**src/rtl/fifo_pkg.sv**
```systemverilog
// Shared FIFO definitions used by fifo_top and its read-side drain controller.
package fifo_pkg;

   localparam int BITS  = 32;
   localparam int DEPTH = 4;

   typedef enum logic [1:0] {IDLE, POP, WAIT, HOLD} drain_state_t;

   typedef logic [BITS-1:0] fifo_word_t;

endpackage

```
**src/rtl/fifo_drain.sv**
```systemverilog
// Read-side controller for fifo_top: pops one word at a time and presents it on a valid/ready stream.
// Optional macro FIFO_DRAIN_PARITY_EN adds m_par_o and a sticky par_err_o head-stability check.
module fifo_drain
   import fifo_pkg::*;
#(
   parameter int BITS    = 32,
   parameter int POP_LAT = 1,
   parameter int CNT_W   = 16
) (
   input  logic             clk_i,
   input  logic             rst_i,
   input  logic             enable_i,
   input  logic             fifo_pnding_i,
   input  logic [BITS-1:0]  fifo_data_i,
   output logic             fifo_pop_o,
   output logic             m_valid_o,
   output logic [BITS-1:0]  m_data_o,
   input  logic             m_ready_i,
`ifdef FIFO_DRAIN_PARITY_EN
   output logic             m_par_o,
   output logic             par_err_o,
`endif
   output logic             busy_o,
   output logic [CNT_W-1:0] word_cnt_o
);

   localparam int         LAT_M1   = (POP_LAT > 0) ? POP_LAT - 1 : 0;
   localparam logic [1:0] LAT_LOAD = 2'(LAT_M1);

   drain_state_t     state_q, state_d;
   logic [1:0]       lat_q, lat_d;
   logic             pop_q, pop_d;
   logic             valid_q, valid_d;
   logic             busy_q, busy_d;
   logic [BITS-1:0]  data_q, data_d;
   logic [CNT_W-1:0] cnt_q, cnt_d;
   logic             capture;
   logic             handshake;

   function automatic logic even_parity(input logic [BITS-1:0] w);
      return ^w;
   endfunction

   always_ff @(posedge clk_i or posedge rst_i) begin
      if (rst_i) begin
         state_q <= IDLE;
      end else begin
         state_q <= state_d;
      end
   end

   always_comb begin
      state_d = state_q;
      unique case (state_q)
         IDLE: if (enable_i && fifo_pnding_i) state_d = POP;
         POP:  state_d = (POP_LAT == 0) ? HOLD : WAIT;
         WAIT: if (lat_q == 2'd0) state_d = HOLD;
         HOLD: begin
            // Decide on the next pop only once the held word has been taken.
            if (valid_q && m_ready_i) begin
               state_d = (fifo_pnding_i && enable_i) ? POP : IDLE;
            end
         end
         default: state_d = IDLE;
      endcase
   end

   always_comb begin
      capture   = ((state_q == POP) && (POP_LAT == 0)) ||
                  ((state_q == WAIT) && (lat_q == 2'd0));
      handshake = valid_q && m_ready_i;

      lat_d = lat_q;
      if (state_q == POP) begin
         lat_d = LAT_LOAD;
      end else if ((state_q == WAIT) && (lat_q != 2'd0)) begin
         lat_d = lat_q - 2'd1;
      end

      data_d  = capture ? fifo_data_i : data_q;
      cnt_d   = cnt_q + {{(CNT_W-1){1'b0}}, handshake};
      // Outputs are registered alongside the state they belong to.
      pop_d   = (state_d == POP);
      valid_d = (state_d == HOLD);
      busy_d  = (state_d != IDLE);
   end

   always_ff @(posedge clk_i or posedge rst_i) begin
      if (rst_i) begin
         lat_q   <= 2'd0;
         pop_q   <= 1'b0;
         valid_q <= 1'b0;
         busy_q  <= 1'b0;
         data_q  <= '0;
         cnt_q   <= '0;
      end else begin
         lat_q   <= lat_d;
         pop_q   <= pop_d;
         valid_q <= valid_d;
         busy_q  <= busy_d;
         data_q  <= data_d;
         cnt_q   <= cnt_d;
      end
   end

   assign fifo_pop_o = pop_q;
   assign m_valid_o  = valid_q;
   assign m_data_o   = data_q;
   assign busy_o     = busy_q;
   assign word_cnt_o = cnt_q;

`ifdef FIFO_DRAIN_PARITY_EN
   logic par_q, par_d;
   logic chk_q, chk_d;
   logic err_q, err_d;

   always_comb begin
      par_d = capture ? even_parity(fifo_data_i) : par_q;
      chk_d = capture;
      // First HOLD cycle: the FIFO must still present the word just captured.
      err_d = err_q | (chk_q && (state_q == HOLD) && (fifo_data_i != data_q));
   end

   always_ff @(posedge clk_i or posedge rst_i) begin
      if (rst_i) begin
         par_q <= 1'b0;
         chk_q <= 1'b0;
         err_q <= 1'b0;
      end else begin
         par_q <= par_d;
         chk_q <= chk_d;
         err_q <= err_d;
      end
   end

   assign m_par_o   = par_q;
   assign par_err_o = err_q;
`else
   logic unused_par;
   assign unused_par = even_parity(data_q);
`endif

endmodule

```
**config.mk**
```make
export PLATFORM = ihp-sg13g2
export DESIGN_NAME = fifo_drain
export DESIGN_NICKNAME = d
export VERILOG_FILES = /design/src/rtl/fifo_pkg.sv /design/src/rtl/fifo_drain.sv
export SDC_FILE = /design/constraint.sdc
export NUM_CORES = 1
export LEC_CHECK = 0
export BUFFER_PORTS_ARGS = -buffer_cell sg13g2_buf_2
export CORE_MARGIN = 20
export CORE_UTILIZATION = 53
export CTS_CLUSTER_SIZE = 6
export DETAILED_ROUTE_END_ITERATION = 8
export PLACE_DENSITY = 0.86
export SLEW_MARGIN = 10
export SYNTH_ARGS = -nofsm -noshare
export SYNTH_HDL_FRONTEND = slang
export SYNTH_SLANG_ARGS = --single-unit
```
**constraint.sdc**
```tcl
create_clock -name clk_i -period 3.6 [get_ports clk_i]
set_input_delay 0.72 -clock clk_i [delete_from_list [all_inputs] [get_ports clk_i]]
set_output_delay 0.72 -clock clk_i [all_outputs]
set_load 0.005 [all_outputs]
```
==> results of run 1 <==
routing by layer:
| layer | up-vias | GRT usage | routed length, um |
|---|---|---|---|
| Metal4 | 0 | 0 | 15 |
| Metal2 | 632 | 0.175 | 4090 |
| Metal3 | 2 | 0.102 | 3490 |
| Metal1 | 779 | - | - |
| Metal5 | - | 0 | 0 |
kinds of logic (layout without fill, tap and decap cells):
| logic type | count (synthesis) | after routing | synth area share |
|---|---|---|---|
| DFF | 55 | 55 | 0.674 |
| buffers and inverters | 9 | 116 | 0.0259 |
| muxes | 32 | 32 | 0.145 |
| AOI/OAI and AO/OA | 3 | 3 | 0.00726 |
| xor gates and xnor gates | 17 | 17 | 0.0618 |
| and+or+nand+nor | 34 | 34 | 0.0854 |
final timing paths:
path,end,depth (start not counted)
min,word_cnt_o[15],1
min in group asynchronous,m_data_o[28],2
max,m_data_o[7],5
max reg2reg,m_data_o[24],5
min reg2reg,word_cnt_o[15],1
max in group clk_i,word_cnt_o[15],5
state kept, by name, summed over array words and instances, names as in the netlist:
| register | cells |
|---|---|
| lat_q | 2 |
| busy_o | 1 |
| m_data_o | 32 |
| fifo_pop_o | 1 |
| word_cnt_o | 16 |
| m_valid_o | 1 |
| state_q | 2 |
final cells by class:
cell class | count | share of cell area
Sequential cell | 55 | 0.545
Timing Repair Buffer | 100 | 0.179
Multi-Input combinational cell | 86 | 0.242
Clock buffer | 9 | 0.0264
Inverter | 6 | 0.00661
Clock inverter | 1 | 0.00110
power by group through the flow:
stage               Sequential (mW)  Clock [mW]  Combinational [mW]
floorplan                      1.24           0               0.291
detailed placement             1.26           0               0.513
CTS                            1.25       0.217               0.518
finish                         1.25       0.211               0.505
global route                   1.27       0.236               0.553
global placement               1.25           0               0.501
through the flow:
| stage | util | total power, mW | cells | hold slack (ps) |
|---|---|---|---|---|
| after CTS | 0.688 | 1.98 | 257 | 289 |
| after floorplan | - | 1.53 | 150 | 268 |
| after global routing | 0.688 | 2.06 | 257 | 302 |
| final | 0.688 | 1.96 | 257 | 282 |
| after global placement | 0.669 | 1.75 | 247 | 272 |
| after detailed placement | 0.669 | 1.77 | 247 | 273 |
worst reg2reg max path: stages, from the launching register on:
cell             delay [ps]
sg13g2_dfrbpq_1         270
sg13g2_nand2b_1         120
sg13g2_nor3_2           150
sg13g2_buf_1            230
sg13g2_buf_1            250
sg13g2_mux2_1           210
cells in the final DEF, fill, tap and decap left out, drive strengths merged:
cell / count
buf: 109
dfrbpq: 55
mux2: 32
xnor2: 11
inv: 7
nand2: 6
nand4: 6
nand3: 6
xor2: 6
nor2: 5
nand2b: 2
nor4: 2
nor3: 2
a22oi: 1
and4: 1
nand3b: 1
or2: 1
and2: 1
a21oi: 1
nor2b: 1
o21ai: 1
==> results.txt, run 1 <==
* Outcome: completed
- Measured against its own limit, the worst slew margin works out to 0.896.
* Post-Place Worst Slack: around 1900 ps
- Time the worst path needs with I/O delays and setup: between 1000 and 1500 ps
* Clk root buf: sg13g2_buf_4
- The longest clock path from root to sink contains 2 buffers.
* Num Clock Sinks: 55
- Global-route usage over all layers: 0.0670
- Standard cell area after detailed placement: 4810 um2
- The largest single stage delay on the critical path is 240 ps.
- Summing over every cut layer, the via total after detailed routing is 1413.
* Relative contribution of combinational cells to total power: 0.258
* Total area of multi-input combinational cells: 1200 um2
- Number of I/O pins: 88
- For the worst setup path, the data arrival time is 1510 ps.
* Net count of the mapped netlist: between 150 and 200
- Vert. Die Dim: 127 um
- Once detail routing completed, the nets flagged for antenna violations numbered 0.
- The floorplan step defined a die boundary enclosing 16100 um2.
- Row generation in the floorplan step produced 22 rows.
- For this run, design rule violations remaining after detail routing come to 0.
- In this run the worst hold path is classified as reg2reg.
* Pwr Density: 397 nW/um2
- The number of clock buffers added by TritonCTS is 9.
- After clock tree synthesis, the flow added hold-fix buffers numbering 0.
* Number of unique standard cell types used by synthesis: 22
- In this run the power spent charging and discharging nets is just over 400 uW.
- The flow inserted 0 tap cells.
- Switching share of power: 0.212
- Cell area after synthesis: 4000 um2
* Transition time of the tightest slew-check pin: about 260 ps
* R2R Setup Slk: around 2300 ps
* Top cells by area in the synthesized netlist: sg13g2_dfrbpq_1 67%, sg13g2_mux2_1 15%, sg13g2_xnor2_1 4.0%
* Warning count from the yosys run: 1
- Total setup buffers inserted after CTS: 0
- From synthesis to final layout, the design area changed by 23.8%.
- Number of failing hold endpoints at the final stage: 0
- Pins over their fanout limit: 0
- The tool flagged a number of max-cap violations equal to 0.
- Number of buffers and inverters on the critical path: 5
- The via count of the first global-routing pass was 1580.
* Number of H-tree branching levels: 3
- Core footprint: 7190 um2
* Power share of the clock group: 0.108
- STA classifies the critical path endpoint as an async pin.
* Max Clock Freq: 688 MHz
* Slew Viols, Final: 0
- For the final database, setup skew stands at 6.14 ps.
* Initial cell density of the core: 0.556
- Worst vdd ir: roughly 3000 uV
* Most frequently used cell type in the post-synthesis netlist: sg13g2_dfrbpq_1
- Final setup TNS: 0 ps
- Setup repair after global routing left no endpoint under its margin.
- Weighted congestion reported at the end of routability-driven placement: 0.540
* Least setup slack across all paths after layout: ~2100 ps
* Initial antenna violation count: 0
* Design internal power: 1.55 mW
* Routed wire per std cell: 29.5 um
- Of the cells placed in the final design, the portion with a size suffix greater than 1 is 0.385.
* Die width: 127 um
- Wirelength, routed: about 7.6 mm
- Final clock period utilization by the worst path: 0.404
- Cell chain of the critical path: buf_2 -> inv_1 -> buf_1 -> buf_1 -> buf_1
- Launch instance of the worst register-to-register path: state_q[1]
- Entering global routing, the biggest net connects 9 pins.
- Broken down by cell family, the worst path's largest delay share belongs to buffers and inverters.
- Overflow after GRT: 0
- After routing the design area is 4940 um2.
- For this run, the register share of the synthesized area comes to 0.674.
- Number of setup violations in the final report: 0
- DRT Pass-1 Iters: 4
- The critical path in this run is classified as in2async.
- After the first detailed-routing iteration, the DRC count stood at 61.
* Synth Register Bits: 55
- Final layout net count: slightly below 300
- Reg power frac: 0.635
- Max stage delay cell, worst path: sg13g2_buf_1
- Worst-Skew Late Latency: ~230 ps
* Worst setup path start: rst_i
- Top fanout value on the critical path: 8
- In the final layout, flip-flops and latches occupy 2690 um2.
* Antenna diode instance count: 0
- CTS clk-pin slew, worst paths: ~50 ps
- In the synthesized netlist, the cells that appear most often are 55 x sg13g2_dfrbpq_1, 32 x sg13g2_mux2_1, 11 x sg13g2_xnor2_1.
- By instance count, the cell type seen most on the critical path is sg13g2_buf_1.
* Average via count per standard cell: 5.50
- HPWL after DPL: 6.25 mm
- Synthesis produced 150 cells.
- Fraction of post-synthesis cell area in the top cell type by area: 0.674
- First-pass GRT wire length: 11.3 mm
- The analysis attributes to cell leakage a power of between 150 and 200 nW.
- In this run the mean area of a mapped cell was roughly 27 um2.
- Total of fill cells in the finished design: between 300 and 400
- Quantity of I/O buffers inserted on ports: slightly below 90
- The worst setup path is launched from a primary input.
- In this run the most critical hold path is launched from word_cnt_o[15].
- The largest total area in the synthesized netlist belongs to sg13g2_dfrbpq_1.
- TritonCTS clock tree: done
- Total of cells resized after clock tree synthesis: 0
- STA puts the critical path data required time at 3660 ps.
- Most used flip-flop cell after synthesis: sg13g2_dfrbpq_1
Note: power is estimated with default switching activity, not from simulation.
==> run 2: changes to the inputs <==
--- a/config.mk
+++ b/config.mk
@@ -7,10 +7,10 @@
 export LEC_CHECK = 0
 export BUFFER_PORTS_ARGS = -buffer_cell sg13g2_buf_2
 export CORE_MARGIN = 20
-export CORE_UTILIZATION = 53
+export CORE_UTILIZATION = 45
 export CTS_CLUSTER_SIZE = 6
 export DETAILED_ROUTE_END_ITERATION = 8
-export PLACE_DENSITY = 0.86
+export PLACE_DENSITY = 0.78
 export SLEW_MARGIN = 10
 export SYNTH_ARGS = -nofsm -noshare
 export SYNTH_HDL_FRONTEND = slang
==> constraint.sdc (replaced) <==
create_clock -name clk_i -period 1.2 [get_ports clk_i]
set_input_delay 0.24 -clock clk_i [delete_from_list [all_inputs] [get_ports clk_i]]
set_output_delay 0.24 -clock clk_i [all_outputs]
set_load 0.005 [all_outputs]
==> results.txt, run 2 (synthesized netlist as in run 1, its figures left out) <==
* Endpoint required time on the critical path: 1310 ps
- Post-Place Worst Slack: 28.8 ps
* Die width: 134 um
- Global-route usage over all layers: 0.0563
- The clock period could shrink to 1100 ps.
* Max stage delay cell, worst path: sg13g2_nand4_1
- The most critical setup path has its endpoint at word_cnt_o[7].
* Total setup buffers inserted after CTS: 0
- Setup repair after global routing missed its margin: no
- Cell Rows: 24
- For this design, the sink count on the clock tree is 55.
- In this run the tightest slew margin relative to its limit is 0.898.
- Summed over all layers, the global routing overflow is 0.
- RR Endpoint: word_cnt_o[7]
- Vert. Die Dim: 134 um
* Pwr Density: 1170 nW/um2
- The net count of the finished layout is 302.
- Number of H-tree branching levels: 3
* Clk root buf: sg13g2_buf_4
- The clock passes through at most 2 buffers.
- Cell chain of the critical path: and4_1 -> nand4_1 -> nor3_1 -> xor2_1
- Endpoint type of the worst setup path: register
- Between clock sinks in the finished design, the worst skew comes to 2.77 ps.
- The detailed router finished its first iteration with slightly above 40 violations.
- Entering global routing, the biggest net connects 9 pins.
- In this run the worst setup path begins at m_valid_o.
* Critical Path Start Type: register
- Number of I/O pins: 88
- In the layout the commonest cells are 95 x sg13g2_buf_2, 55 x sg13g2_dfrbpq_1, 32 x sg13g2_mux2_1.
- In this run the register-to-register setup slack is 100 ps.
- Pins over their fanout limit: 0
- Final setup TNS: 0 ps
- Worst-Skew Late Latency: about 230 ps
* Worst hold slack: 195 ps
* Worst Reg2Reg Path Length in Cells: 4
- The first detailed-routing pass ran for 3 iterations.
- TritonCTS clock tree: done
- Max Clock Freq: about 910 MHz
- Static Leakage: 251 nW
- Port buffering added 87 buffers.
* Routed wire per std cell: 27.5 um
- CTS clk-pin slew, worst paths: 50 ps
* Least setup slack across all paths after layout: 101 ps
- Final clock period utilization by the worst path: 0.916
- Slew Viols, Final: 0
- First-pass GRT wire length: 10.8 mm
* Hold buffer count at cts: 0
* Die ar.: 18000 um2
- Initial cell density of the core: 0.471
- Weighted congestion reported at the end of routability-driven placement: about 0.53
- For this run, design rule violations remaining after detail routing come to 0.
* Setup Crit Path Kind: reg2reg
- The routed layout has 1427 vias.
- Tap cells: 0
- Transition time of the tightest slew-check pin: between 200 and 300 ps
* Average via count per standard cell: 5.41
- Total clock buffers created by CTS: 9
- Max-cap viol count: 0
- Total of fill cells in the finished design: around 430
- Max FFs per register: 32
- The number of endpoints with negative hold slack in the final report is 0.
* Antenna diode instance count: 0
- In the final layout, the share of cells above drive strength 1 is 0.413.
- The total area inside the core boundary comes to 8490 um2.
* Longest individual stage delay on the worst path: 240 ps
- Launch instance of the worst register-to-register path: m_valid_o
* Commonest non-fill, non-tap cell in the layout: sg13g2_buf_2
- The number of gates resized after CTS was 0.
* Outcome: completed
* Data arrival time of the critical path: 1210 ps
- The via count of the first global-routing pass was 1635.
- For this run, the share of the core covered by cells in the final layout is 0.592.
- The number of antenna violations at the first check in global routing was 0.
- Setup violations remaining at the end of the flow were counted as 0.
* Wirelength, routed: roughly 7.3 mm
- The path class of the tightest hold or removal check is in2reg.
- The HPWL after detailed placement is roughly 6 mm.
- Area grow syn2layout: 25.8%
- Worst vdd ir: 7180 uV
- Number of nets still failing antenna checks after routing: 0
- Top fanout value on the critical path: 5
run 2: how the worst min path moves through the flow:
stage,endpoint,cells after the start,start
after floorplan,word_cnt_o[15],1,word_cnt_o[15]
after global placement,word_cnt_o[15],1,word_cnt_o[15]
after detailed placement,word_cnt_o[15],1,word_cnt_o[15]
after CTS,m_data_o[3],2,fifo_data_i[3]
after global routing,m_data_o[3],2,fifo_data_i[3]
final,m_data_o[3],2,fifo_data_i[3]
run 2: report_power, final:
part | internal, mW | switching [mW] | total, mW
clock | 0.279 | 0.359 | 0.639
sequential | 3.43 | 0.243 | 3.68
combinational | 0.976 | 0.599 | 1.57
run 2: per-layer routing:
metal | up-vias | routed length, um | global-route usage
Metal3 | 0 | 3820 | 0.103
Metal2 | 634 | 3450 | 0.125
Metal5 | - | 0 | 0
Metal4 | 0 | 0 | 0
Metal1 | 793 | - | -
run 2: per-stage QoR:
stage | total power, mW | std cells | area [um2]
finish | 5.89 | 264 | 5030
global route | 6.17 | 264 | 5030
CTS | 5.96 | 264 | 5030
detailed placement | 5.33 | 254 | 4890
global placement | 5.29 | 254 | 4890
floorplan | 4.59 | 150 | 4000
run 2: layout make-up:
cell class / instances / area (um2) / area share
flip-flops and latches: 55 / 2690 / 0.536
multi-input cells: 86 / 1200 / 0.238
repair buffers: 107 / 965 / 0.192
clock buffers: 9 / 131 / 0.0260
inverters: 6 / 34.5 / 0.00686
clock inverters: 1 / 5.44 / 0.00108
run 2: critical path: cells and delay by family, from the launching register on:
kind / cells / cell delay, ps
XOR/XNOR: 1 / 130
flip-flops: 1 / 230
AND/OR/NAND/NOR: 3 / 610
==> run 3: changes to the inputs <==
--- a/config.mk
+++ b/config.mk
@@ -6,10 +6,11 @@
 export NUM_CORES = 1
 export LEC_CHECK = 0
 export BUFFER_PORTS_ARGS = -buffer_cell sg13g2_buf_2
-export CORE_MARGIN = 20
+export CORE_MARGIN = 22
 export CORE_UTILIZATION = 45
 export CTS_CLUSTER_SIZE = 6
 export DETAILED_ROUTE_END_ITERATION = 8
+export GPL_TIMING_DRIVEN = 0
 export PLACE_DENSITY = 0.78
 export SLEW_MARGIN = 10
 export SYNTH_ARGS = -nofsm -noshare
==> results.txt, run 3 (synthesized netlist as in run 1, its figures left out) <==
- Outcome: completed
- In the routed design, unresolved DRC markers number 0.
- In this run the power spent charging and discharging nets is 1.27 mW.
- The area growth from synthesis to layout is 27.7%.
- The worst register-to-register path ends at word_cnt_o[7].
* Endpoint required time on the critical path: around 1300 ps
- Worst Reg2Reg Path Length in Cells: 4
- The max-slew violation total from the final report was 0.
- Tap cells: 0
* Initial cell density of the core: 0.468
- Fin cells: about 270
* Routed wire per std cell: 30.0 um
- The pre-antenna-repair detailed-routing pass consisted of 4 iterations.
* Hold buffer count at cts: 0
- Initial DRC count: between 50 and 60
- Antenna diode instance count: 0
- Dividing the detail-routed via count by the number of cells gives approximately 5.5.
- Total clock buffers created by CTS: 9
- Instance count along the most critical hold path: 2
- The die covers between 15000 and 20000 um2.
* Die width: around 140 um
- Data on the critical path arrives at its endpoint at about 1200 ps.
- The register with the most flip-flops in the layout has 32 of them.
- Top fanout value on the critical path: 5
* Number of H-tree branching levels: 3
* Power share of the clock group: 0.106
- Setup Crit Path Kind: reg2reg
- Vert. Die Dim: around 140 um
- In the layout the commonest cells are 90 x sg13g2_buf_2, 53 x sg13g2_dfrbpq_1, 32 x sg13g2_mux2_1.
* Max-cap viol count: 0
* Max Clock Freq: 877 MHz
* Switching share of power: 0.209
- Via count: 1469
- The worst pin sits at a relative slew slack of 0.907.
- Worst vdd ir: 9220 uV
* Ratio of cells with drive above 1 in the final layout: 0.416
* R2R Setup Slk: 60 ps
- Entering global routing, the biggest net connects 9 pins.
* Time the worst path needs with I/O delays and setup: between 1000 and 1500 ps
* Critical Path Start Type: register
- For hold timing, the worst endpoint is m_data_o[8].
* Overflow after GRT: 0
- Row generation in the floorplan step produced 24 rows.
- In this run the worst hold path is classified as in2reg.
* Pwr Density: between 1000 and 1500 nW/um2
- The number of antenna violations at the first check in global routing is 0.
* Number of I/O pins: between 80 and 90
* Design internal power: about 4.8 mW
- TritonCTS built the clock tree.
* Total of fill cells in the finished design: 430
* Reg power frac: 0.614
* HPWL after DPL: 6.47 mm
* Clk root buf: sg13g2_buf_4
- In the global route stage, overall resource usage came out at 0.0579.
- Launch instance of the worst register-to-register path: m_valid_o
- The number of max-fanout violations in the final report was 0.
- Clock-pin slew was measured on the worst setup and hold paths at 50 ps.
- Setup violations remaining at the end of the flow were counted as 0.
- Via count of the first global-routing pass: 1689
- Final setup TNS: 0 ps
- Worst-Skew Late Latency: approximately 230 ps
- Quantity of I/O buffers inserted on ports: 87
* Least setup slack across all paths after layout: 60.2 ps
- The count of nets left with antenna violations once routing finished came out at 0.
* Endpoint type of the worst setup path: register
- Clock skew on the completed layout was measured at between 4 and 5 ps.
* Num Clock Sinks: 55
- Prior to clock tree synthesis, the placed netlist has a worst setup slack of -210 ps.
- Final layout net count: roughly 310
- Number of failing hold endpoints at the final stage: 0
* Cell Count Post-Placement: between 200 and 300
- Summed over all layers, the routed wires come to between 7 and 8 mm.
* Commonest non-fill, non-tap cell in the layout: sg13g2_buf_2
- The floorplan step defined a core boundary enclosing ~8500 um2.
- Hold Startpoint: fifo_data_i[8]
- Static Leakage: 249 nW
- The completed layout was analyzed and its total power is 6.06 mW.
- First-pass GRT wire length: 11.9 mm
- Clock tree buffer depth: 2
- Relative contribution of combinational cells to total power: 0.280
- The congestion estimate from routability-driven global placement came to 0.593.
- At the pin with the least slew margin, the transition time is between 200 and 250 ps.
* Final clock period utilization by the worst path: 0.950
## run 3: metrics by stage
step,util,instance area [um2],hold slack [ps]
5_1_grt,0.598,5100,176
4_1_cts,0.595,5080,185
3_3_place_gp,0.561,4790,270
2_1_floorplan,-,4000,268
6_report,0.598,5100,194
3_5_place_dp,0.572,4880,277
## run 3: area by class of cell
class | count | area (um2) | share of cell area
inverter | 6 | 34.5 | 0.00675
timing repair buffer | 107 | 963 | 0.189
clock inverter | 1 | 5.44 | 0.00107
clock buffer | 9 | 131 | 0.0256
sequential | 55 | 2700 | 0.529
multi-input combinational | 86 | 1200 | 0.235
buffer | 3 | 70.8 | 0.0139
## run 3: how the worst max path moves through the flow
stage	startpoint	end	slack (ps)	depth (start not counted)
finish	m_valid_o	word_cnt_o[7]	60	4
global route	m_valid_o	word_cnt_o[7]	-10	4
CTS	m_valid_o	word_cnt_o[7]	30	4
detailed placement	state_q[0]	m_data_o[21]	-210	5
global placement	m_ready_i	word_cnt_o[15]	-2	5
floorplan	word_cnt_o[2]	word_cnt_o[15]	160	4
## run 3: repair_timing
item / CTS / global route
gates cloned: 0 / 0
pin swaps: 2 / 4
setup buffers: 5 / 2
gates resized for setup: 3 / 4
setup endpoints to repair: 25 / 26
## run 3: routing by layer
| layer | global-route usage | part of all wire | up-vias | routed length [um] |
|---|---|---|---|---|
| Metal1 | - | - | 802 | - |
| Metal2 | 0.126 | 0.47 | 657 | 3740 |
| Metal3 | 0.108 | 0.52 | 10 | 4190 |
| Metal4 | 0 | 0.0098 | 0 | 78 |
| Metal5 | 0 | 0 | - | 0 |
## run 3: worst max-delay path, cell delays in order (launching register included)
cell and delay [ps]:
sg13g2_dfrbpq_1 250, sg13g2_and4_1 230, sg13g2_nand4_1 210, sg13g2_nor3_1 180, sg13g2_xor2_1 140
## run 3: power by group through the flow
stage,sequential [mW],combinational [mW],clock [mW]
6_report,3.72,1.70,0.641
5_1_grt,3.78,1.84,0.719
3_5_place_dp,3.75,1.64,0
3_3_place_gp,3.72,1.59,0
2_1_floorplan,3.71,0.872,0
4_1_cts,3.72,1.72,0.661
